This run uses the ASAP7 PDK with modified .lib files. The gates' delay, capacitance and power values were changed, so the results differ from those of the original ASAP7. The other PDK files (.lef, .gds, wire RC) are unchanged.

[src/rtl/apb_slave_regfile.sv]
// APB completer with NUM_REGS RW registers, one RO status word, byte strobes,
// programmable wait states and pslverr; register contents drive peripheral logic.
module apb_slave_regfile #(
  parameter int unsigned      ADDR_W      = 32,
  parameter int unsigned      DATA_W      = 32,
  parameter int unsigned      NUM_REGS    = 8,
  parameter int unsigned      WAIT_STATES = 1,
  parameter logic [DATA_W-1:0] RESET_VAL  = '0
) (
  input  logic                         s_apb_pclk_i,
  input  logic                         s_apb_preset_i,
  input  logic [ADDR_W-1:0]            s_apb_paddr_i,
  input  logic                         s_apb_psel_i,
  input  logic                         s_apb_penable_i,
  input  logic                         s_apb_pwrite_i,
  input  logic [DATA_W-1:0]            s_apb_pwdata_i,
  input  logic [DATA_W/8-1:0]          s_apb_pstrb_i,
  output logic                         s_apb_pready_o,
  output logic [DATA_W-1:0]            s_apb_prdata_o,
  output logic                         s_apb_pslverr_o,
  output logic [NUM_REGS*DATA_W-1:0]   regs_o,
  output logic [NUM_REGS-1:0]          wr_pulse_o,
  input  logic [DATA_W-1:0]            status_i
);

  localparam int unsigned STRB_W = DATA_W / 8;
  localparam int unsigned IDX_W  = ADDR_W - 2;
  localparam int unsigned CNT_W  = 4;

  localparam logic [1:0] ST_IDLE = 2'd0;
  localparam logic [1:0] ST_WAIT = 2'd1;
  localparam logic [1:0] ST_RESP = 2'd2;

  logic [1:0]        state_q, state_d;
  logic [CNT_W-1:0]  cnt_q, cnt_d;
  logic [IDX_W-1:0]  idx_q, idx_d;
  logic              write_q, write_d;
  logic [DATA_W-1:0] wdata_q, wdata_d;
  logic [STRB_W-1:0] strb_q, strb_d;
  logic [DATA_W-1:0] status_q, status_d;
  logic              err_q, err_d;
  logic              pready_q, pready_d;
  logic [DATA_W-1:0] prdata_q, prdata_d;
  logic              pslverr_q, pslverr_d;
  logic [NUM_REGS-1:0] wr_pulse_q, wr_pulse_d;
  logic [DATA_W-1:0] regs_q [NUM_REGS];
  logic [DATA_W-1:0] regs_d [NUM_REGS];

  logic              setup_c;
  logic [IDX_W-1:0]  setup_idx_c;
  logic              setup_err_c;
  logic [IDX_W-1:0]  sel_idx_c;
  logic [DATA_W-1:0] sel_status_c;
  logic [DATA_W-1:0] rdval_c;

  assign setup_c     = s_apb_psel_i & ~s_apb_penable_i;
  assign setup_idx_c = s_apb_paddr_i[ADDR_W-1:2];
  assign setup_err_c = (s_apb_paddr_i[1:0] != 2'b00)
                     || (setup_idx_c > IDX_W'(NUM_REGS))
                     || ((setup_idx_c == IDX_W'(NUM_REGS)) && s_apb_pwrite_i);

  // With zero wait states the response is formed straight from the setup phase.
  assign sel_idx_c    = (state_q == ST_IDLE) ? setup_idx_c : idx_q;
  assign sel_status_c = (state_q == ST_IDLE) ? status_i : status_q;

  always_comb begin
    rdval_c = '0;
    if (sel_idx_c == IDX_W'(NUM_REGS)) rdval_c = sel_status_c;
    for (int unsigned k = 0; k < NUM_REGS; k++) begin
      if (sel_idx_c == IDX_W'(k)) rdval_c = regs_q[k];
    end
  end

  always_comb begin
    state_d    = state_q;
    cnt_d      = cnt_q;
    idx_d      = idx_q;
    write_d    = write_q;
    wdata_d    = wdata_q;
    strb_d     = strb_q;
    status_d   = status_q;
    err_d      = err_q;
    pready_d   = 1'b0;
    prdata_d   = '0;
    pslverr_d  = 1'b0;
    wr_pulse_d = '0;
    for (int unsigned k = 0; k < NUM_REGS; k++) regs_d[k] = regs_q[k];

    case (state_q)
      ST_IDLE: begin
        if (setup_c) begin
          idx_d    = setup_idx_c;
          write_d  = s_apb_pwrite_i;
          wdata_d  = s_apb_pwdata_i;
          strb_d   = s_apb_pstrb_i;
          status_d = status_i;
          err_d    = setup_err_c;
          if (WAIT_STATES == 0) begin
            state_d   = ST_RESP;
            pready_d  = 1'b1;
            pslverr_d = setup_err_c;
            prdata_d  = (setup_err_c || s_apb_pwrite_i) ? '0 : rdval_c;
          end else begin
            state_d = ST_WAIT;
            cnt_d   = CNT_W'(WAIT_STATES);
          end
        end
      end
      ST_WAIT: begin
        if (!s_apb_psel_i) begin
          state_d = ST_IDLE;
        end else if (cnt_q == CNT_W'(1)) begin
          state_d   = ST_RESP;
          pready_d  = 1'b1;
          pslverr_d = err_q;
          prdata_d  = (err_q || write_q) ? '0 : rdval_c;
        end else begin
          cnt_d = cnt_q - CNT_W'(1);
        end
      end
      ST_RESP: begin
        state_d = ST_IDLE;
        // Commit only if the master is still in the access phase of a legal write.
        if (s_apb_psel_i && s_apb_penable_i && write_q && !err_q) begin
          for (int unsigned k = 0; k < NUM_REGS; k++) begin
            if (idx_q == IDX_W'(k)) begin
              wr_pulse_d[k] = 1'b1;
              for (int unsigned b = 0; b < STRB_W; b++) begin
                if (strb_q[b]) regs_d[k][b*8 +: 8] = wdata_q[b*8 +: 8];
              end
            end
          end
        end
      end
      default: state_d = ST_IDLE;
    endcase
  end

  always_ff @(posedge s_apb_pclk_i) begin
    if (s_apb_preset_i) begin
      state_q    <= ST_IDLE;
      cnt_q      <= '0;
      idx_q      <= '0;
      write_q    <= 1'b0;
      wdata_q    <= '0;
      strb_q     <= '0;
      status_q   <= '0;
      err_q      <= 1'b0;
      pready_q   <= 1'b0;
      prdata_q   <= '0;
      pslverr_q  <= 1'b0;
      wr_pulse_q <= '0;
      for (int unsigned k = 0; k < NUM_REGS; k++) regs_q[k] <= RESET_VAL;
    end else begin
      state_q    <= state_d;
      cnt_q      <= cnt_d;
      idx_q      <= idx_d;
      write_q    <= write_d;
      wdata_q    <= wdata_d;
      strb_q     <= strb_d;
      status_q   <= status_d;
      err_q      <= err_d;
      pready_q   <= pready_d;
      prdata_q   <= prdata_d;
      pslverr_q  <= pslverr_d;
      wr_pulse_q <= wr_pulse_d;
      for (int unsigned k = 0; k < NUM_REGS; k++) regs_q[k] <= regs_d[k];
    end
  end

  assign s_apb_pready_o  = pready_q;
  assign s_apb_prdata_o  = prdata_q;
  assign s_apb_pslverr_o = pslverr_q;
  assign wr_pulse_o      = wr_pulse_q;

  for (genvar g = 0; g < NUM_REGS; g++) begin : g_regs
    assign regs_o[g*DATA_W +: DATA_W] = regs_q[g];
  end

endmodule

[config.mk]
export PLATFORM = asap7
export DESIGN_NAME = apb_slave_regfile
export DESIGN_NICKNAME = d
export VERILOG_FILES = /design/src/rtl/apb_slave_regfile.sv
export SDC_FILE = /design/constraint.sdc
export NUM_CORES = 1
export LEC_CHECK = 0
export BUFFER_PORTS_ARGS = -buffer_cell BUFx2_ASAP7_75t_R
export CAP_MARGIN = 25
export CELL_PAD_IN_SITES_DETAIL_PLACEMENT = 1
export CELL_PAD_IN_SITES_GLOBAL_PLACEMENT = 2
export CORE_MARGIN = 1.5
export CORE_UTILIZATION = 35
export CORNER = TC
export CTS_CLUSTER_SIZE = 24
export DETAILED_ROUTE_END_ITERATION = 8
export GPL_TIMING_DRIVEN = 0
export PLACE_DENSITY_LB_ADDON = 0.1
export SLEW_MARGIN = 20
export SYNTH_ARGS = -nofsm -noshare
export SYNTH_HDL_FRONTEND = slang
export SYNTH_SLANG_ARGS = --single-unit
export TC_NLDM_LIB_FILES = /design/modified/asap7sc7p5t_AO_RVT_TT_nldm_211120.lib /design/modified/asap7sc7p5t_INVBUF_RVT_TT_nldm_220122.lib /design/modified/asap7sc7p5t_OA_RVT_TT_nldm_211120.lib /design/modified/asap7sc7p5t_SIMPLE_RVT_TT_nldm_211120.lib /design/modified/asap7sc7p5t_SEQ_RVT_TT_nldm_220123.lib
[constraint.sdc]
# times in ps, capacitances in fF
create_clock -name s_apb_pclk_i -period 570 [get_ports s_apb_pclk_i]
set_clock_uncertainty 10 [all_clocks]
set_input_delay 85.5 -clock s_apb_pclk_i [delete_from_list [all_inputs] [get_ports s_apb_pclk_i]]
set_output_delay 85.5 -clock s_apb_pclk_i [all_outputs]
set_load 5 [all_outputs]
[asap7_excerpts/config.mk]
# Excerpt of asap7/config.mk
# The design's config.mk overrides what is set with ?=.
export DONT_USE_CELLS          = *x1p*_ASAP7* *xp*_ASAP7*
export DONT_USE_CELLS          += SDF* ICG*
export IO_PLACER_H             ?= M4
export IO_PLACER_V             ?= M5
export PLACE_DENSITY ?= 0.60
export MIN_ROUTING_LAYER       ?= M2
export MIN_CLK_ROUTING_LAYER   ?= M4
export MAX_ROUTING_LAYER       ?= M7
[asap7_excerpts/tech.lef]
# Excerpt of asap7/lef/asap7_tech_1x_201209.lef
LAYER M1
  TYPE ROUTING ;
  DIRECTION VERTICAL ;
  PITCH 0.036 ;
  WIDTH 0.018 ;
END M1
LAYER M2
  TYPE ROUTING ;
  DIRECTION HORIZONTAL ;
  WIDTH 0.018 ;
  PITCH 0.045 0.036 ;
END M2
LAYER M3
  TYPE ROUTING ;
  DIRECTION VERTICAL ;
  PITCH 0.036 ;
  WIDTH 0.018 ;
END M3
LAYER M4
  TYPE ROUTING ;
  DIRECTION HORIZONTAL ;
  PITCH 0.048 ;
  WIDTH 0.024 ;
END M4
LAYER M5
  TYPE ROUTING ;
  DIRECTION VERTICAL ;
  PITCH 0.048 ;
  WIDTH 0.024 ;
END M5
LAYER M6
  TYPE ROUTING ;
  DIRECTION HORIZONTAL ;
  PITCH 0.064 ;
  WIDTH 0.032 ;
END M6
LAYER M7
  TYPE ROUTING ;
  DIRECTION VERTICAL ;
  PITCH 0.064 ;
  WIDTH 0.032 ;
  TYPE ROUTING ;
  DIRECTION VERTICAL ;
END M7
# Excerpt of asap7/lef/asap7sc7p5t_28_R_1x_220121a.lef
SITE asap7sc7p5t
  CLASS CORE ;
  SIZE 0.054 BY 0.270 ;
END asap7sc7p5t
[asap7_excerpts/setRC.tcl]
# Excerpt of asap7/setRC.tcl
# kohm/um and fF/um, for estimates until the routed wires are extracted.
set_layer_rc -layer M2 -resistance 4.62311E-02 -capacitance 1.84542E-01
set_layer_rc -layer M3 -resistance 3.63251E-02 -capacitance 1.53955E-01
set_layer_rc -layer M4 -resistance 2.03083E-02 -capacitance 1.89434E-01
set_layer_rc -layer M5 -resistance 1.93005E-02 -capacitance 1.71593E-01
set_layer_rc -layer M6 -resistance 1.18619E-02 -capacitance 1.76146E-01
set_layer_rc -layer M7 -resistance 1.25311E-02 -capacitance 1.47030E-01
set_wire_rc -signal -resistance 3.23151E-02 -capacitance 1.73323E-01
set_wire_rc -clock -resistance 5.13971E-02 -capacitance 1.44549E-01
[asap7_excerpts/modified/cells.lib]
/* modified .lib (not the original values) */
/* Excerpt of the modified library that the flow read. It holds, for a selection of cell families,
   the type with the most instances after synthesis of run 1. Some cells of the worst setup path
   after synthesis of run 1 are included. Delay tables are given for some arcs of that path, cut to
   the rows and columns near its slews and loads. Of an arc's conditions, only those that set its
   delay on the path are kept. The other tables are samples, cut to their first index points. All
   files have the units and conditions of the first. Other cells, attributes and tables are omitted.
   */
/* /design/modified/asap7sc7p5t_AO_RVT_TT_nldm_211120.lib (modified) */
library (asap7sc7p5t_AO_RVT_TT_nldm_211120) {
  delay_model : table_lookup;
  capacitive_load_unit (1,ff);
  leakage_power_unit : "1pW";
  time_unit : "1ps";
  voltage_unit : "1V";
  nom_voltage : 0.7;
  lu_table_template (delay_template_7x7_x1) {
    variable_1 : input_net_transition;
    variable_2 : total_output_net_capacitance;
  }
  cell (AO21x1_ASAP7_75t_R) {
    area : 0.08748;
    leakage_power () {
      value : 126.186;
    }
    pin (Y) {
      direction : output;
      function : "(A1 * A2) + (B)";
    }
    pin (A1) {
      direction : input;
      capacitance : 0.606067;
      rise_capacitance : 0.606067;
      fall_capacitance : 0.596752;
    }
    pin (A2) {
      direction : input;
      capacitance : 0.621322;
      rise_capacitance : 0.621322;
      fall_capacitance : 0.620875;
    }
    pin (B) {
      direction : input;
      capacitance : 0.622103;
      rise_capacitance : 0.615316;
      fall_capacitance : 0.622103;
    }
  }
  cell (AOI211x1_ASAP7_75t_R) {
    area : 0.17496;
    pin (Y) {
      direction : output;
      function : "(!A1 * !B * !C) + (!A2 * !B * !C)";
      timing () {
        related_pin : "A1";
        timing_sense : negative_unate;
        timing_type : combinational;
        cell_rise (delay_template_7x7_x1) {
          index_1 ("10, 20");
          index_2 ("0.72, 1.44, 2.88");
          values ( \
            "7.87757, 10.1497, 14.6646", \
            "9.04792, 11.3476, 15.8676" \
          );
        }
      }
    }
    pin (A1) {
      direction : input;
      capacitance : 0.895274;
      rise_capacitance : 0.886563;
      fall_capacitance : 0.895274;
    }
    pin (A2) {
      direction : input;
      capacitance : 0.986513;
      rise_capacitance : 0.969309;
      fall_capacitance : 0.986513;
    }
    pin (B) {
      direction : input;
      capacitance : 0.959932;
      rise_capacitance : 0.94499;
      fall_capacitance : 0.959932;
    }
    pin (C) {
      direction : input;
      capacitance : 1.05097;
      rise_capacitance : 1.05097;
      fall_capacitance : 1.05023;
    }
  }
}
/* /design/modified/asap7sc7p5t_INVBUF_RVT_TT_nldm_220122.lib (modified) */
library (asap7sc7p5t_INVBUF_RVT_TT_nldm_211120) {
  lu_table_template (delay_template_7x7_x1) {
    variable_1 : input_net_transition;
    variable_2 : total_output_net_capacitance;
  }
  cell (BUFx2_ASAP7_75t_R) {
    area : 0.0729;
    leakage_power () {
      value : 155.526;
    }
    pin (Y) {
      direction : output;
      function : "A";
      timing () {
        related_pin : "A";
        timing_sense : positive_unate;
        timing_type : combinational;
        cell_fall (delay_template_7x7_x1) {
          index_1 ("5, 10, 20");
          index_2 ("5.76, 11.52, 23.04");
          values ( \
            "18.4785, 25.1565, 38.1527", \
            "19.6568, 26.3351, 39.355", \
            "22.0907, 28.8394, 41.8529" \
          );
        }
      }
    }
    pin (A) {
      direction : input;
      capacitance : 0.731962;
      rise_capacitance : 0.731962;
      fall_capacitance : 0.731895;
    }
  }
  cell (INVx1_ASAP7_75t_R) {
    area : 0.04374;
    leakage_power () {
      value : 47.5777;
    }
    pin (Y) {
      direction : output;
      function : "!A";
      timing () {
        related_pin : "A";
        timing_sense : negative_unate;
        timing_type : combinational;
        cell_rise (delay_template_7x7_x1) {
          index_1 ("5, 10, 20");
          index_2 ("0.72, 1.44, 2.88");
          values ( \
            "5.66386, 8.06982, 12.7719", \
            "7.13348, 9.52504, 14.1966", \
            "9.50642, 12.5203, 17.355" \
          );
        }
      }
    }
    pin (A) {
      direction : input;
      capacitance : 0.675722;
      rise_capacitance : 0.675722;
      fall_capacitance : 0.675415;
    }
  }
}
/* /design/modified/asap7sc7p5t_OA_RVT_TT_nldm_211120.lib (modified) */
library (asap7sc7p5t_OA_RVT_TT_nldm_211120) {
  lu_table_template (delay_template_7x7_x1) {
    variable_1 : input_net_transition;
    variable_2 : total_output_net_capacitance;
  }
  power_lut_template (power_template_7x7_x1) {
    variable_1 : input_transition_time;
    variable_2 : total_output_net_capacitance;
  }
  cell (OA211x2_ASAP7_75t_R) {
    area : 0.11664;
    leakage_power () {
      value : 223.409;
    }
    pin (Y) {
      direction : output;
      function : "(A1 * B * C) + (A2 * B * C)";
      timing () {
        related_pin : "C";
        timing_sense : positive_unate;
        timing_type : combinational;
        when : "(A1 * A2 * B)";
        cell_fall (delay_template_7x7_x1) {
          index_1 ("5, 10, 20, 40");
          index_2 ("1.44, 2.88, 5.76");
          values ( \
            "31.825, 35.3122, 40.8635", \
            "33.2372, 36.7447, 42.2832", \
            "36.2094, 39.7132, 45.2259", \
            "42.8056, 46.3042, 51.8508" \
          );
        }
      }
      internal_power () {
        related_pin : "C";
        when : "(!A1 * A2 * B)";
        rise_power (power_template_7x7_x1) {
          index_1 ("5, 10, 20");
          index_2 ("1.44, 2.88");
          values ( \
            "0.164206, 0.1696", \
            "0.162486, 0.168001", \
            "0.161261, 0.166353" \
          );
        }
      }
    }
    pin (A1) {
      direction : input;
      capacitance : 0.58571;
      rise_capacitance : 0.579748;
      fall_capacitance : 0.58571;
    }
    pin (A2) {
      direction : input;
      capacitance : 0.62029;
      rise_capacitance : 0.619981;
      fall_capacitance : 0.62029;
    }
    pin (B) {
      direction : input;
      capacitance : 0.472574;
      rise_capacitance : 0.472574;
      fall_capacitance : 0.465059;
    }
    pin (C) {
      direction : input;
      capacitance : 0.485345;
      rise_capacitance : 0.485345;
      fall_capacitance : 0.475027;
    }
  }
}
/* /design/modified/asap7sc7p5t_SIMPLE_RVT_TT_nldm_211120.lib (modified) */
library (asap7sc7p5t_SIMPLE_RVT_TT_nldm_211120) {
  lu_table_template (delay_template_7x7_x1) {
    variable_1 : input_net_transition;
    variable_2 : total_output_net_capacitance;
  }
  power_lut_template (power_template_7x7_x1) {
    variable_1 : input_transition_time;
    variable_2 : total_output_net_capacitance;
  }
  cell (AND2x2_ASAP7_75t_R) {
    area : 0.08748;
    pin (Y) {
      direction : output;
      function : "(A * B)";
      timing () {
        related_pin : "B";
        timing_sense : positive_unate;
        timing_type : combinational;
        cell_fall (delay_template_7x7_x1) {
          index_1 ("20, 40");
          index_2 ("1.44, 2.88");
          values ( \
            "13.6486, 15.3798", \
            "17.2663, 19.0575" \
          );
        }
      }
    }
    pin (A) {
      direction : input;
      capacitance : 0.604158;
      rise_capacitance : 0.604158;
      fall_capacitance : 0.587629;
    }
    pin (B) {
      direction : input;
      capacitance : 0.657902;
      rise_capacitance : 0.657531;
      fall_capacitance : 0.657902;
    }
  }
  cell (AND3x1_ASAP7_75t_R) {
    area : 0.08748;
    leakage_power () {
      value : 91.6916;
    }
    pin (Y) {
      direction : output;
      function : "(A * B * C)";
    }
    pin (A) {
      direction : input;
      capacitance : 0.737194;
      rise_capacitance : 0.736378;
      fall_capacitance : 0.737194;
    }
    pin (B) {
      direction : input;
      capacitance : 0.691269;
      rise_capacitance : 0.691269;
      fall_capacitance : 0.676376;
    }
    pin (C) {
      direction : input;
      capacitance : 0.690362;
      rise_capacitance : 0.690362;
      fall_capacitance : 0.674096;
    }
  }
  cell (NAND2x1_ASAP7_75t_R) {
    area : 0.08748;
    leakage_power () {
      value : 99.4467;
    }
    pin (Y) {
      direction : output;
      function : "(!A) + (!B)";
      timing () {
        related_pin : "A";
        timing_sense : negative_unate;
        timing_type : combinational;
        cell_rise (delay_template_7x7_x1) {
          index_1 ("5, 10, 20");
          index_2 ("0.72, 1.44, 2.88");
          values ( \
            "8.40545, 10.8065, 15.4895", \
            "9.79493, 12.2747, 16.9421", \
            "12.7581, 15.1911, 19.9164" \
          );
        }
      }
      internal_power () {
        related_pin : "B";
        rise_power (power_template_7x7_x1) {
          index_1 ("5, 10");
          index_2 ("0.72, 1.44");
          values ( \
            "0.137665, 0.143142", \
            "0.13225, 0.13654" \
          );
        }
      }
    }
    pin (A) {
      direction : input;
      capacitance : 1.0793;
      rise_capacitance : 1.0793;
      fall_capacitance : 1.03983;
    }
    pin (B) {
      direction : input;
      capacitance : 1.07946;
      rise_capacitance : 1.07784;
      fall_capacitance : 1.07946;
    }
  }
  cell (NOR2x1_ASAP7_75t_R) {
    area : 0.08748;
    leakage_power () {
      value : 136.224;
    }
    pin (Y) {
      direction : output;
      function : "(!A * !B)";
      timing () {
        related_pin : "A";
        timing_sense : negative_unate;
        timing_type : combinational;
        cell_rise (delay_template_7x7_x1) {
          index_1 ("5, 10, 20");
          index_2 ("0.72, 1.44");
          values ( \
            "7.12204, 9.27502", \
            "8.27587, 10.4459", \
            "10.1078, 12.5224" \
          );
        }
      }
    }
    pin (A) {
      direction : input;
      capacitance : 0.901224;
      rise_capacitance : 0.867369;
      fall_capacitance : 0.901224;
    }
    pin (B) {
      direction : input;
      capacitance : 0.915462;
      rise_capacitance : 0.915462;
      fall_capacitance : 0.913239;
    }
  }
  cell (OR3x1_ASAP7_75t_R) {
    area : 0.08748;
    leakage_power () {
      value : 151.143;
    }
    pin (Y) {
      direction : output;
      function : "(A) + (B) + (C)";
    }
    pin (A) {
      direction : input;
      capacitance : 0.644745;
      rise_capacitance : 0.644745;
      fall_capacitance : 0.642459;
    }
    pin (B) {
      direction : input;
      capacitance : 0.602838;
      rise_capacitance : 0.5905;
      fall_capacitance : 0.602838;
    }
    pin (C) {
      direction : input;
      capacitance : 0.603149;
      rise_capacitance : 0.589661;
      fall_capacitance : 0.603149;
    }
  }
  cell (OR4x1_ASAP7_75t_R) {
    area : 0.10206;
    pin (Y) {
      direction : output;
      function : "(A) + (B) + (C) + (D)";
      timing () {
        related_pin : "B";
        timing_sense : positive_unate;
        timing_type : combinational;
        cell_fall (delay_template_7x7_x1) {
          index_1 ("5, 10, 20, 40");
          index_2 ("0.72, 1.44");
          values ( \
            "34.338, 38.4063", \
            "35.3552, 39.434", \
            "37.5363, 41.6042", \
            "42.1769, 46.2311" \
          );
        }
      }
    }
    pin (A) {
      direction : input;
      capacitance : 0.649831;
      rise_capacitance : 0.649831;
      fall_capacitance : 0.645823;
    }
    pin (B) {
      direction : input;
      capacitance : 0.601522;
      rise_capacitance : 0.589771;
      fall_capacitance : 0.601522;
    }
    pin (C) {
      direction : input;
      capacitance : 0.597077;
      rise_capacitance : 0.585362;
      fall_capacitance : 0.597077;
    }
    pin (D) {
      direction : input;
      capacitance : 0.618283;
      rise_capacitance : 0.604723;
      fall_capacitance : 0.618283;
    }
  }
}
/* /design/modified/asap7sc7p5t_SEQ_RVT_TT_nldm_220123.lib (modified) */
library (asap7sc7p5t_SEQ_RVT_TT_nldm_220123) {
  lu_table_template (delay_template_7x7) {
    variable_1 : input_net_transition;
    variable_2 : total_output_net_capacitance;
  }
  power_lut_template (passive_power_template_7x1) {
    variable_1 : input_transition_time;
  }
  cell (DFFHQNx1_ASAP7_75t_R) {
    area : 0.2916;
    leakage_power () {
      value : 379.066;
    }
    pin (QN) {
      direction : output;
      function : "IQN";
      timing () {
        related_pin : "CLK";
        timing_sense : non_unate;
        timing_type : rising_edge;
        cell_rise (delay_template_7x7) {
          index_1 ("5, 10");
          index_2 ("0.72, 1.44, 2.88");
          values ( \
            "28.6002, 31.5727, 36.4139", \
            "29.6529, 32.6287, 37.471" \
          );
        }
      }
    }
    pin (CLK) {
      direction : input;
      capacitance : 0.588673;
      rise_capacitance : 0.588339;
      fall_capacitance : 0.588673;
      internal_power () {
        when : "(!D * !QN)";
        fall_power (passive_power_template_7x1) {
          index_1 ("5, 10");
          values ( \
            "0.441854, 0.439212" \
          );
        }
      }
    }
    pin (D) {
      direction : input;
      capacitance : 0.692939;
      rise_capacitance : 0.692939;
      fall_capacitance : 0.689075;
    }
    ff (IQN,IQNN) {
      clocked_on : "CLK";
      next_state : "!D";
    }
  }
}
(results with the modified .lib)
Word-level counts from Yosys, hierarchy flattened
Memories as Yosys holds them, arrays and structs flattened.
Index checks and enable logic that the tools add are counted.

cells by class
  add/subtract/negate cells = 1
  magnitude comparators = 1
  equality and inequality tests = 23
  mux-type cells = 81
  bitwise gates (word level) = 15
  reductions and logical operators = 20

operators with widths
  kind                   number
  $mux W32               26
  $mux W256              2
  $mux W8                32
  $eq A30 B3 Y1 const B  8
  $eq A30 B2 Y1 const B  4
  $eq A30 B1 Y1 const B  2
  $eq A30 B4 Y1 const B  2
  $logic_not A30 Y1      2
  $gt A30 B4 Y1 const B  1
  $mux W30               1
  $mux W1                12
  $mux W4                3
  $or A1 B1 Y1           8
  $pmux W4 S2            1
  $mux W2                3
  $ne A2 B2 Y1 const B   3
  $not A1 Y1             6
  $reduce_or A3 Y1       2
  $reduce_or A5 Y1       1
  $eq A4 B1 Y1 const B   1
  $logic_and A1 B1 Y1    4
  $pmux W2 S2            1
  $reduce_and A2 Y1      2
  $reduce_and A4 Y1      1
  10 further kinds       13

word-level totals
  register bits after elaboration = 148
  bits in writable memories = 256
  bits of input ports = 105
  output and inout bits = 298
  logic and storage cells = 154
  memories = 1

memory list
  name    depth  bits a word  rd ports  clocked after memory_dff  write ports  RTL line  RTL
  regs_q  8      32           8         0                         8            46        logic [DATA_W-1:0] regs_q [NUM_REGS];

Logic depth before layout (Yosys ltp)
Gate-level depths: netlist of run 1.

  depth after elaboration = 12
  mapped depth = 11
  gate-level depth less buffers = 7

Worst setup path before layout of run 1
Ideal clock, no wire load.

  kind = input port to flip-flop
  start = input s_apb_paddr_i[9]
  end = register prdata_q[0] (netlist: s_apb_prdata_o[0])
  library setup time = 12.6 ps
  arrival time = 308.4 ps
  required time = 547.4 ps
  setup slack = 239.0 ps
  cell stages on the path = 8
  path buffers = 2
  cells stage by stage = OR4x1 OR4x1 AND2x2 BUFx2 BUFx2 OR4x1 OA211x2 AOI211x1

between the ends
  longest elaborated chain between the ends = 11
  elaborated cells between the ends (all ways) = 19
  those cells by class = 8 x eq/ne; 10 x mux; 1 x reduce/logical

RTL lines
  what                   RTL line  RTL
  from (decl)            12        input logic [ADDR_W-1:0] s_apb_paddr_i,
  $mux W30 *             63        assign sel_idx_c = (state_q == ST_IDLE) ? setup_idx_c : idx_q;
  $eq A30 B4 Y1          68        if (sel_idx_c == IDX_W'(NUM_REGS)) rdval_c = sel_status_c;
  $mux W32               68
  $mux W32 (7 in a row)  70        if (sel_idx_c == IDX_W'(k)) rdval_c = regs_q[k];
  $mux W32 *             70
  to (signal assigned)   164       prdata_q <= prdata_d;
  to (decl)              43        logic [DATA_W-1:0] prdata_q, prdata_d;

Every way passes the cells marked *; elsewhere a longest branch is shown, timed or not.
A chain may end at the register's enable or synchronous reset.

Worst setup path in the final report of run 1
  start = register state_q[0]
  end = register prdata_q[22] (netlist: s_apb_prdata_o[22])

between the ends
  longest elaborated chain between the ends = 12
  elaborated cells between the ends (all ways) = 24
  those cells by class = 9 x eq/ne; 11 x mux; 1 x bitwise; 3 x reduce/logical

RTL lines
  what                    RTL line  RTL
  from (decl)             34        logic [1:0] state_q, state_d;
  from (signal assigned)  155       state_q <= state_d;
  $logic_not A2 Y1        63, 64
  $mux W30                63
  $eq A30 B4 Y1           68
  $mux W32                68
  $mux W32 (8 in a row)   70

Parallel ways exist; a longest one is shown, timed or not.

Cells and area after synthesis of run 1, for the excerpt's cell types
instances and area
  cell                           number  total area (um^2)
  OA211x2                        406     47.356
  DFFHQNx1                       404     117.806
  NAND2x1                        401     35.079
  INVx1                          321     14.041
  BUFx2                          217     15.819
  OR3x1                          100     8.748
  AND3x1                         87      7.611
  AO21x1                         71      6.211
  OR4x1                          66      6.736
  AND2x2                         54      4.724
  NOR2x1                         42      3.674
  AOI211x1                       16      2.799
  types not in the excerpt (18)  199     23.970
  total                          2,384   294.574

Worst setup path after synthesis of run 1, arc by arc
Ideal clock, no wire load.

start of the path
  kind = input port to flip-flop
  input arrival = 85.5 ps

arc by arc
  cell      arc    edges       input slew (ps)  load (fF)  cell delay (ps)
  OR4x1     D->Y   fall->fall  0.0              2.75       45.7
  OR4x1     D->Y   fall->fall  27.9             1.74       46.3
  AND2x2    B->Y   fall->fall  21.2             1.46       13.9
  BUFx2     A->Y   fall->fall  5.7              6.15       19.1
  BUFx2     A->Y   fall->fall  17.2             6.06       21.7
  OR4x1     B->Y   fall->fall  17.0             0.48       35.5
  OA211x2   C->Y   fall->fall  12.3             0.90       32.6
  AOI211x1  A1->Y  fall->rise  11.8             0.69       8.0

at the end point
  arrival time = 308.4 ps
  required time = 547.4 ps
  setup slack = 239.0 ps

(results with the modified .lib)
==> impl_metrics.yaml, run 1 <==
outcome:
  status: "finished clean"
die:
  die_h_um: 32.0
  die_w_um: 32.0
  start_util_pct: 35.2
  row_count: 107
  io-pin-count: 403
  design.die.area_mm2: 0.00102
  core_area_um2: 838
cts:
  post_cts.repair.setup_buffers: 0
  cts-resized-gates: 0
  clk_pin_slew_ps: 23
  postCtsHoldBufs: 0
  clkLatencyLatePin_ps: 77
  clock_tree.buffer_depth: 3
  cts_tree: "done"
  cts_inserted_buffers: 22
  cts_root_buf: "BUFx8"
  clock_sinks: 404
  h-tree-depth: 1
placed_design:
  dp_hpwl_um: 10400
  portBuffers: 402
  place.gp.congestion: 0.659
synthesis:
  synth_top_area_share_pct: 40.0
  synth-seq-cells: 404
  synth_top_area_cell: "DFFHQNx1"
  synthTopCellsByArea: "DFFHQNx1 40%, OA211x2 16%, NAND2x1 12%"
  ys_async_sr_fraction_pct: 0
  syn_area_per_cell_um2: 0.124
  yosysMostFrequentCell: "OA211x2"
  synth.cells.most_frequent: "406 x OA211x2, 404 x DFFHQNx1, 401 x NAND2x1"
  synth_flop_cell: "DFFHQNx1"
  syn-cell-area_um2: 295
  synth_cell_types: 30
  synthCells: 2384
  synth_warnings: 1
  synth-seq-area-share_pct: 40.0
  synth_nets: 2489
worst_setup_path:
  startpoint: "state_q[0]"
  worstSetupEndpoint: "s_apb_prdata_o[22]"
  timing.rr.start: "state_q[0]"
  worst_ep_required_time_ps: 624
  rr_worst_depth: 9
  endpoint_kind: "flop"
  startpoint_type: "flop"
  critPathMaxFanout: 10
  crit_type: "reg -> reg"
  reg2reg_to: "s_apb_prdata_o[22]"
  r2r_slack_ps: 203
  critPathArrivalTime_ps: 421
global_route:
  grt_max_degree: 25
  m2_usage_pct: 32.5
  grt_pass1_vias: 23000
  globalRouteOverflowTotal: 0
  track_usage_pct: 14.3
  use_m3_pct: 29.1
  grt_pass1_wl_um: 17100
  grt_busiest_layer: "M2"
  use_m4_pct: 5.01
pwr:
  power_mw: 1.56
  vdd_drop_max_uv: 2790
  power_leakage_nw: 454
  pwr_density_cell_mw_per_mm2: 4560
timing:
  final.setup.tns_ps: 0
  rsz0062_at_grt: "false"
  drv_slew: 0
  hold_violations: 0
  max_freq_ghz: 2.73
  max_slew_margin_pct: 67.4
  setup_viol: 0
  worst_pin_slew_ps: 104
  finalCritPeriodShare_pct: 64.3
  min_period_ps: 367
detailed_routing:
  firstDrtPassIters: 4
  vias_per_cell: 8.57
  wirelength_um: 12800
  drc: 0
  num_vias: 26500
  routedWlPerCell_um: 4.15
  drt.antenna.violating_nets: 0
  drt-initial-drc-count: 454
job:
  drv_cap: 0
layout:
  fin_nets: 2915
  fillerInstances: 5373
  drive_gt1_share_pct: 41.0
  areaGrowthSynthToFinish_pct: 15.7
  num_antenna_cells: 0
hold_path:
  hold_class: "in -> reg"
power breakdown:
part | internal, mW | switching, mW
clock | 0.304 | 0.376
combinational | 0.0612 | 0.140
sequential | 0.664 | 0.0117
flip-flops by register name (all words and copies together), names as in the netlist:
signal	flops
idx_q	30
write_q	1
state_q	2
regs_q	256
strb_q	4
s_apb_pslverr_o	1
status_q	32
wdata_q	32
err_q	1
wr_pulse_o	8
s_apb_prdata_o	32
cnt_q	4
s_apb_pready_o	1
cells by family (layout without fill, tap and decap cells):
logic type             count (synthesis)  count (layout)  synth area share (%)
and+or+nand+nor                      796             796                  24.3
AOI/OAI and AO/OA                    638             638                  25.3
buffers and inverters                546             986                  10.4
DFF                                  404             404                  40.0
placed cells by master, fill, tap and decap left out, drive strengths merged, types with 30 or more instances in the layout:
| cell type | Yosys | final |
|---|---|---|
| NAND2 | 401 | 401 |
| OR3 | 100 | 100 |
| AO22 | 38 | 38 |
| DFFHQN | 404 | 404 |
| AND3 | 87 | 87 |
| OA211 | 406 | 406 |
| AND2 | 55 | 55 |
| INV | 321 | 327 |
| AND4 | 30 | 30 |
| NOR2 | 42 | 42 |
| OR4 | 66 | 66 |
| AOI22 | 31 | 31 |
| BUF | 225 | 658 |
| OAI21 | 33 | 33 |
| AO21 | 71 | 71 |
worst max-delay path, stage by stage (launching register included):
cell and delay (ps):
DFFHQNx1 48, NAND2x1 20, BUFx3 23, OR3x1 54, NAND2x1 46, BUFx2 34, BUFx3 30, AOI22x1 11
OR3x1 29, OA211x2 32
worst min path at each step:
| stage | cells after the start | end | slack, ps | start |
|---|---|---|---|---|
| after detailed placement | 2 | cnt_q[1] | 35 | cnt_q[1] |
| after floorplan | 2 | cnt_q[1] | 32 | cnt_q[1] |
| after global routing | 3 | cnt_q[1] | 20 | s_apb_preset_i |
| final | 3 | cnt_q[1] | 18 | s_apb_preset_i |
| after CTS | 3 | cnt_q[1] | 17 | s_apb_preset_i |
| after global placement | 2 | cnt_q[1] | 34 | cnt_q[1] |
metrics by stage:
stage	cells	cell area, µm²	hold WS (ps)	util [%]	worst slack [ps]
floorplan	2384	295	32.5	-	239
global placement	3054	332	34.0	39.6	163
detailed placement	3054	332	34.6	39.6	161
CTS	3092	341	17.4	40.7	214
global route	3092	341	19.7	40.7	204
finish	3092	341	18.1	40.7	203
area by class of cell:
| type | count | area (µm²) | area share (%) |
|---|---|---|---|
| timing repair buffer | 402 | 29.3 | 8.59 |
| inverter | 321 | 14.0 | 4.12 |
| buffer | 225 | 16.6 | 4.86 |
| clock inverter | 7 | 0.846 | 0.248 |
| sequential | 404 | 118 | 34.6 |
| multi-input combinational | 1434 | 146 | 42.9 |
| clock buffer | 31 | 8.43 | 2.47 |
| tap | 268 | 7.81 | 2.29 |
layer usage:
| layer | routed length, µm | up-vias |
|---|---|---|
| M7 | 0 | - |
| M6 | 21 | 0 |
| M5 | 368 | 6 |
| M4 | 1400 | 352 |
| M3 | 6050 | 2008 |
| M2 | 5000 | 15100 |
| M1 | - | 9028 |
Power figures use the tool's default switching activity.
==> run 2, diff against run 1 <==
==> constraint.sdc (replaced) <==
# times in ps, capacitances in fF
create_clock -name s_apb_pclk_i -period 360 [get_ports s_apb_pclk_i]
set_clock_uncertainty 10 [all_clocks]
set_input_delay 54 -clock s_apb_pclk_i [delete_from_list [all_inputs] [get_ports s_apb_pclk_i]]
set_output_delay 54 -clock s_apb_pclk_i [all_outputs]
set_load 5 [all_outputs]
(results with the modified .lib)
==> impl_metrics.yaml, run 2 (synthesized netlist as in run 1, its figures left out) <==
pwr:
  vdd_drop_max_uv: 4440
  intPower_mw: 1.64
  pwr_density_cell_mw_per_mm2: 7130
  power_leakage_nw: 462
  p_sw_mw: 0.840
  pwr-share-seq_pct: 43.1
  pwr-share-comb_pct: 13.6
  swShare_pct: 33.8
  power.share.clock_pct: 43.3
detailed_routing:
  drc: 0
  topRoutingLayerUsed: "M6"
  wirelength_um: 12900
  dr_wl_m3_um: 6120
  vias_per_cell: 8.46
  wl_m4_um: 1440
  drt-initial-drc-count: 462
  firstDrtPassIters: 4
  drt.antenna.violating_nets: 0
  num_vias: 27000
  routedWlPerCell_um: 4.05
  m2_length_um: 4960
die:
  design.die.area_mm2: 0.00102
  core_area_um2: 838
  start_util_pct: 35.2
  die_w_um: 32.0
  row_count: 107
  io-pin-count: 403
  die_h_um: 32.0
worst_setup_path:
  max_stage_delay_ps: 57
  path_delay_family: "simple AND/OR/NAND/NOR gates"
  cp_common_cell: "BUFx2"
  cp_cell_sequence: "NAND2x1, BUFx3, OR4x1, NAND2x1, BUFx2, BUFx2, BUFx2, AND3x1, OAI21x1, AOI211x1"
  worst_ep_required_time_ps: 411
  timing.rr.start: "state_q[0]"
  startpoint: "state_q[0]"
  critPathMaxFanout: 10
  crit_type: "reg -> reg"
  endpoint_kind: "flop"
  crit_buf_inv: 4
  critPathArrivalTime_ps: 405
  startpoint_type: "flop"
  cp_slowest_cell: "OR4x1"
timing:
  drv_slew: 0
  rsz0062_at_grt: "false"
  finalCritPeriodShare_pct: 98.4
  max_freq_ghz: 2.82
  setup_ws_ps: 5.91
  setup_viol: 0
  worst_pin_slew_ps: 109
  hold_violations: 0
  hold-worst-slack_ps: 4.86
  min_period_ps: 354
  max_slew_margin_pct: 65.8
cts:
  cts_tree: "done"
  clk_pin_slew_ps: 15
  clock_tree.buffer_depth: 3
  clock_sinks: 404
  cts_root_buf: "BUFx8"
  cts_inserted_buffers: 22
  clkLatencyLatePin_ps: 76
  h-tree-depth: 1
global_route:
  grt_pass1_wl_um: 17300
  grt_max_degree: 25
  grt_pass1_vias: 23500
  globalRouteOverflowTotal: 0
  track_usage_pct: 14.3
layout:
  final_area_um2: 348
  utilization_pct: 41.5
  final_common_cell: "BUFx2"
  largest_reg_flops: 256
  areaGrowthSynthToFinish_pct: 18.1
  layout_common_cells: "715 x BUFx2, 406 x OA211x2, 404 x DFFHQNx1, 400 x NAND2x1, 322 x INVx1"
  drive_gt1_share_pct: 42.9
  fin_nets: 3011
  num_antenna_cells: 0
  regMostFlops: "regs_q"
  layout.cells.non_filler: 3188
placed_design:
  pre_cts_ws_ps: -17.7
  place_inst: 3054
  portBuffers: 402
  placed_area_um2: 332
  place.gp.congestion: 0.659
  dp_hpwl_um: 10400
hold_path:
  worstHoldStart: "s_apb_pstrb_i[3]"
  hold_class: "in -> reg"
outcome:
  status: "finished clean"
job:
  drv_cap: 0
-- run 2: changes by cell type in the layout (fill, tap and decap cells not counted) --
cell     delta
NAND2x1     -1
NAND2x2     +1
BUFx2      +96
-- run 2: worst paths after layout --
path | cells after the start | to | slack, ps
worst max register to register | 10 | s_apb_prdata_o[10] | 6
worst min-delay path | 2 | strb_q[3] | 5
worst max-delay path | 10 | s_apb_prdata_o[10] | 6
worst min register to register | 2 | s_apb_pready_o | 34
-- run 2: cell type report --
cell class	instances	area [µm²]
clock buffer	31	8.43
tap	268	7.81
multi-input combinational	1434	146
clock inverter	7	0.846
buffer	225	16.6
sequential	404	118
inverter	321	14.0
fill	5428	490
timing repair buffer	498	36.3
-- run 2: metal layers --
metal | up-vias | global-route usage, %
M4 | 352 | 5.04
M5 | 8 | 2.49
M6 | 0 | 0.228
M1 | 9220 | -
M7 | - | 0
M3 | 2056 | 29.4
M2 | 15300 | 32.6
-- run 2: what timing repair did --
action                                 4_1_cts  5_1_grt
setup endpoints to repair                    0       17
setup buffers                                0        0
endpoints found under the hold margin       94        0
hold buffers                                96        0
gates resized for setup                      0        1
-- run 2: power groups by stage --
stage	registers, mW	clock network (mW)	logic (mW)
2_1_floorplan	1.10	0	0.219
3_3_place_gp	1.10	0	0.310
3_5_place_dp	1.10	0	0.312
4_1_cts	1.07	1.07	0.331
5_1_grt	1.07	1.11	0.346
6_report	1.07	1.08	0.337
-- run 2: stage by stage --
stage	TNS, ps	power [mW]
6_report	0	2.48
5_1_grt	0	2.52
4_1_cts	0	2.48
3_5_place_dp	-136	1.41
3_3_place_gp	-131	1.41
2_1_floorplan	0	1.32
==> run 3, diff against run 2 <==
--- a/config.mk
+++ b/config.mk
@@ -15,6 +15,7 @@
 export CTS_CLUSTER_SIZE = 24
 export DETAILED_ROUTE_END_ITERATION = 8
 export GPL_TIMING_DRIVEN = 0
+export HOLD_SLACK_MARGIN = 5.0
 export PLACE_DENSITY_LB_ADDON = 0.1
 export SLEW_MARGIN = 20
 export SYNTH_ARGS = -nofsm -noshare
(results with the modified .lib)
==> impl_metrics.yaml, run 3 (synthesized netlist as in run 1, its figures left out) <==
outcome:
  status: "finished clean"
worst_setup_path:
  crit_cells: 10
  startpoint_type: "flop"
  worstSetupEndpoint: "s_apb_prdata_o[24]"
  crit_buf_inv: 4
  endpoint_kind: "flop"
  max_stage_delay_ps: 57
  timing.rr.start: "state_q[0]"
  cp_slowest_cell: "OR4x1"
  crit_type: "reg -> reg"
  path_delay_family: "simple AND/OR/NAND/NOR gates"
  r2r_slack_ps: 8
  cp_cell_sequence: "NAND2x1, BUFx3, OR4x1, NAND2x1, BUFx2, BUFx2, BUFx2, AND3x1, OAI21x1, AOI211x1"
  reg2reg_to: "s_apb_prdata_o[24]"
  cp_common_cell: "BUFx2"
  critPathArrivalTime_ps: 399
  rr_worst_depth: 10
  startpoint: "state_q[0]"
  worst_ep_required_time_ps: 407
  critPathMaxFanout: 10
timing:
  setup_viol: 0
  hold-worst-slack_ps: 9.53
  min_period_ps: 352
  setup_ws_ps: 7.63
  max_freq_ghz: 2.84
  worst_pin_slew_ps: 104
  drv_slew: 0
  rsz0062_at_grt: "false"
  max_slew_margin_pct: 67.5
  hold_violations: 0
  finalCritPeriodShare_pct: 97.9
detailed_routing:
  wl_m4_um: 1430
  m2_length_um: 4970
  routedWlPerCell_um: 4.04
  firstDrtPassIters: 4
  drt-initial-drc-count: 464
  vias_per_cell: 8.48
  drt.antenna.violating_nets: 0
  num_vias: 27200
  wirelength_um: 12900
  drc: 0
  dr_wl_m3_um: 6140
layout:
  utilization_pct: 41.7
  fin_nets: 3028
  areaGrowthSynthToFinish_pct: 18.6
  drive_gt1_share_pct: 43.3
  final_common_cell: "BUFx2"
  final_area_um2: 349
  layout_common_cells: "732 x BUFx2, 406 x OA211x2, 404 x DFFHQNx1, 400 x NAND2x1, 322 x INVx1"
  largest_reg_flops: 256
  regMostFlops: "regs_q"
  num_antenna_cells: 0
cts:
  clkLatencyLatePin_ps: 77
  h-tree-depth: 1
  clock_tree.buffer_depth: 3
  clk_pin_slew_ps: 15
  cts_inserted_buffers: 22
  clock_sinks: 404
  cts_root_buf: "BUFx8"
  cts_tree: "done"
  post_cts.repair.setup_buffers: 0
global_route:
  track_usage_pct: 14.4
  globalRouteOverflowTotal: 0
  grt_pass1_vias: 23600
  grt_pass1_wl_um: 17300
  grt_max_degree: 25
placed_design:
  dp_hpwl_um: 10400
  portBuffers: 402
  placed_area_um2: 332
  place.gp.congestion: 0.659
  pre_cts_ws_ps: -17.7
job:
  drv_cap: 0
die:
  die_w_um: 32.0
  die_h_um: 32.0
  row_count: 107
  design.die.area_mm2: 0.00102
  io-pin-count: 403
  core_area_um2: 838
  start_util_pct: 35.2
hold_path:
  hold_class: "in -> reg"
  worstHoldStart: "status_i[31]"
  hold_depth: 2
pwr:
  vdd_drop_max_uv: 4430
  pwr_density_cell_mw_per_mm2: 7120
  power_leakage_nw: 463
[run 3: cell count changes in the layout (fill, tap and decap cells not counted), sizes merged]
cell,before,now
BUF,754,771
[run 3: metal layers]
metal	GRT usage, %	share of wire [%]
M2	32.6	38
M3	29.5	47
M4	5.05	11
M5	2.49	2.9
M6	0.228	0.24
M7	0	0
[run 3: report_power, final]
group,switching (mW),internal [mW]
sequential,0.0186,1.05
clock,0.595,0.481
combinational,0.229,0.112
[run 3: worst min-delay path by stage]
stage,end,slack [ps]
after floorplan,cnt_q[1],32
after global placement,cnt_q[1],34
after detailed placement,cnt_q[1],35
after CTS,idx_q[1],5
after global routing,idx_q[1],6
final,status_q[31],10
[run 3: through the flow]
step	std cells	setup TNS (ps)	total power, mW
3_5_place_dp	3054	-136	1.41
3_3_place_gp	3054	-131	1.41
6_report	3205	0	2.49
5_1_grt	3205	0	2.53
2_1_floorplan	2384	0	1.32
4_1_cts	3205	0	2.48
[run 3: worst register-to-register path, stage by stage, from the launching register on]
cell and delay [ps]:
DFFHQNx1 47, NAND2x1 22, BUFx3 24, OR4x1 59
NAND2x1 27, BUFx2 30, BUFx2 34, BUFx2 38
AND3x1 19, OAI21x1 11, AOI211x1 15
[run 3: repair_timing]
| item | 4_1_cts | 5_1_grt |
|---|---|---|
| hold buffers | 113 | 0 |
| gates resized for setup | 0 | 1 |
| hold endpoints to repair | 99 | 0 |
| setup endpoints to repair | 0 | 17 |
[run 3: final cells by class]
| class | instances | area [µm²] |
|---|---|---|
| plain buffers | 225 | 16.6 |
| clock buffers | 31 | 8.43 |
| clock inverters | 7 | 0.846 |
| fillers | 5443 | 488 |
| inverters | 321 | 14.0 |
| multi-input cells | 1434 | 146 |
| flip-flops and latches | 404 | 118 |
| well taps | 268 | 7.81 |
| repair buffers | 515 | 37.5 |
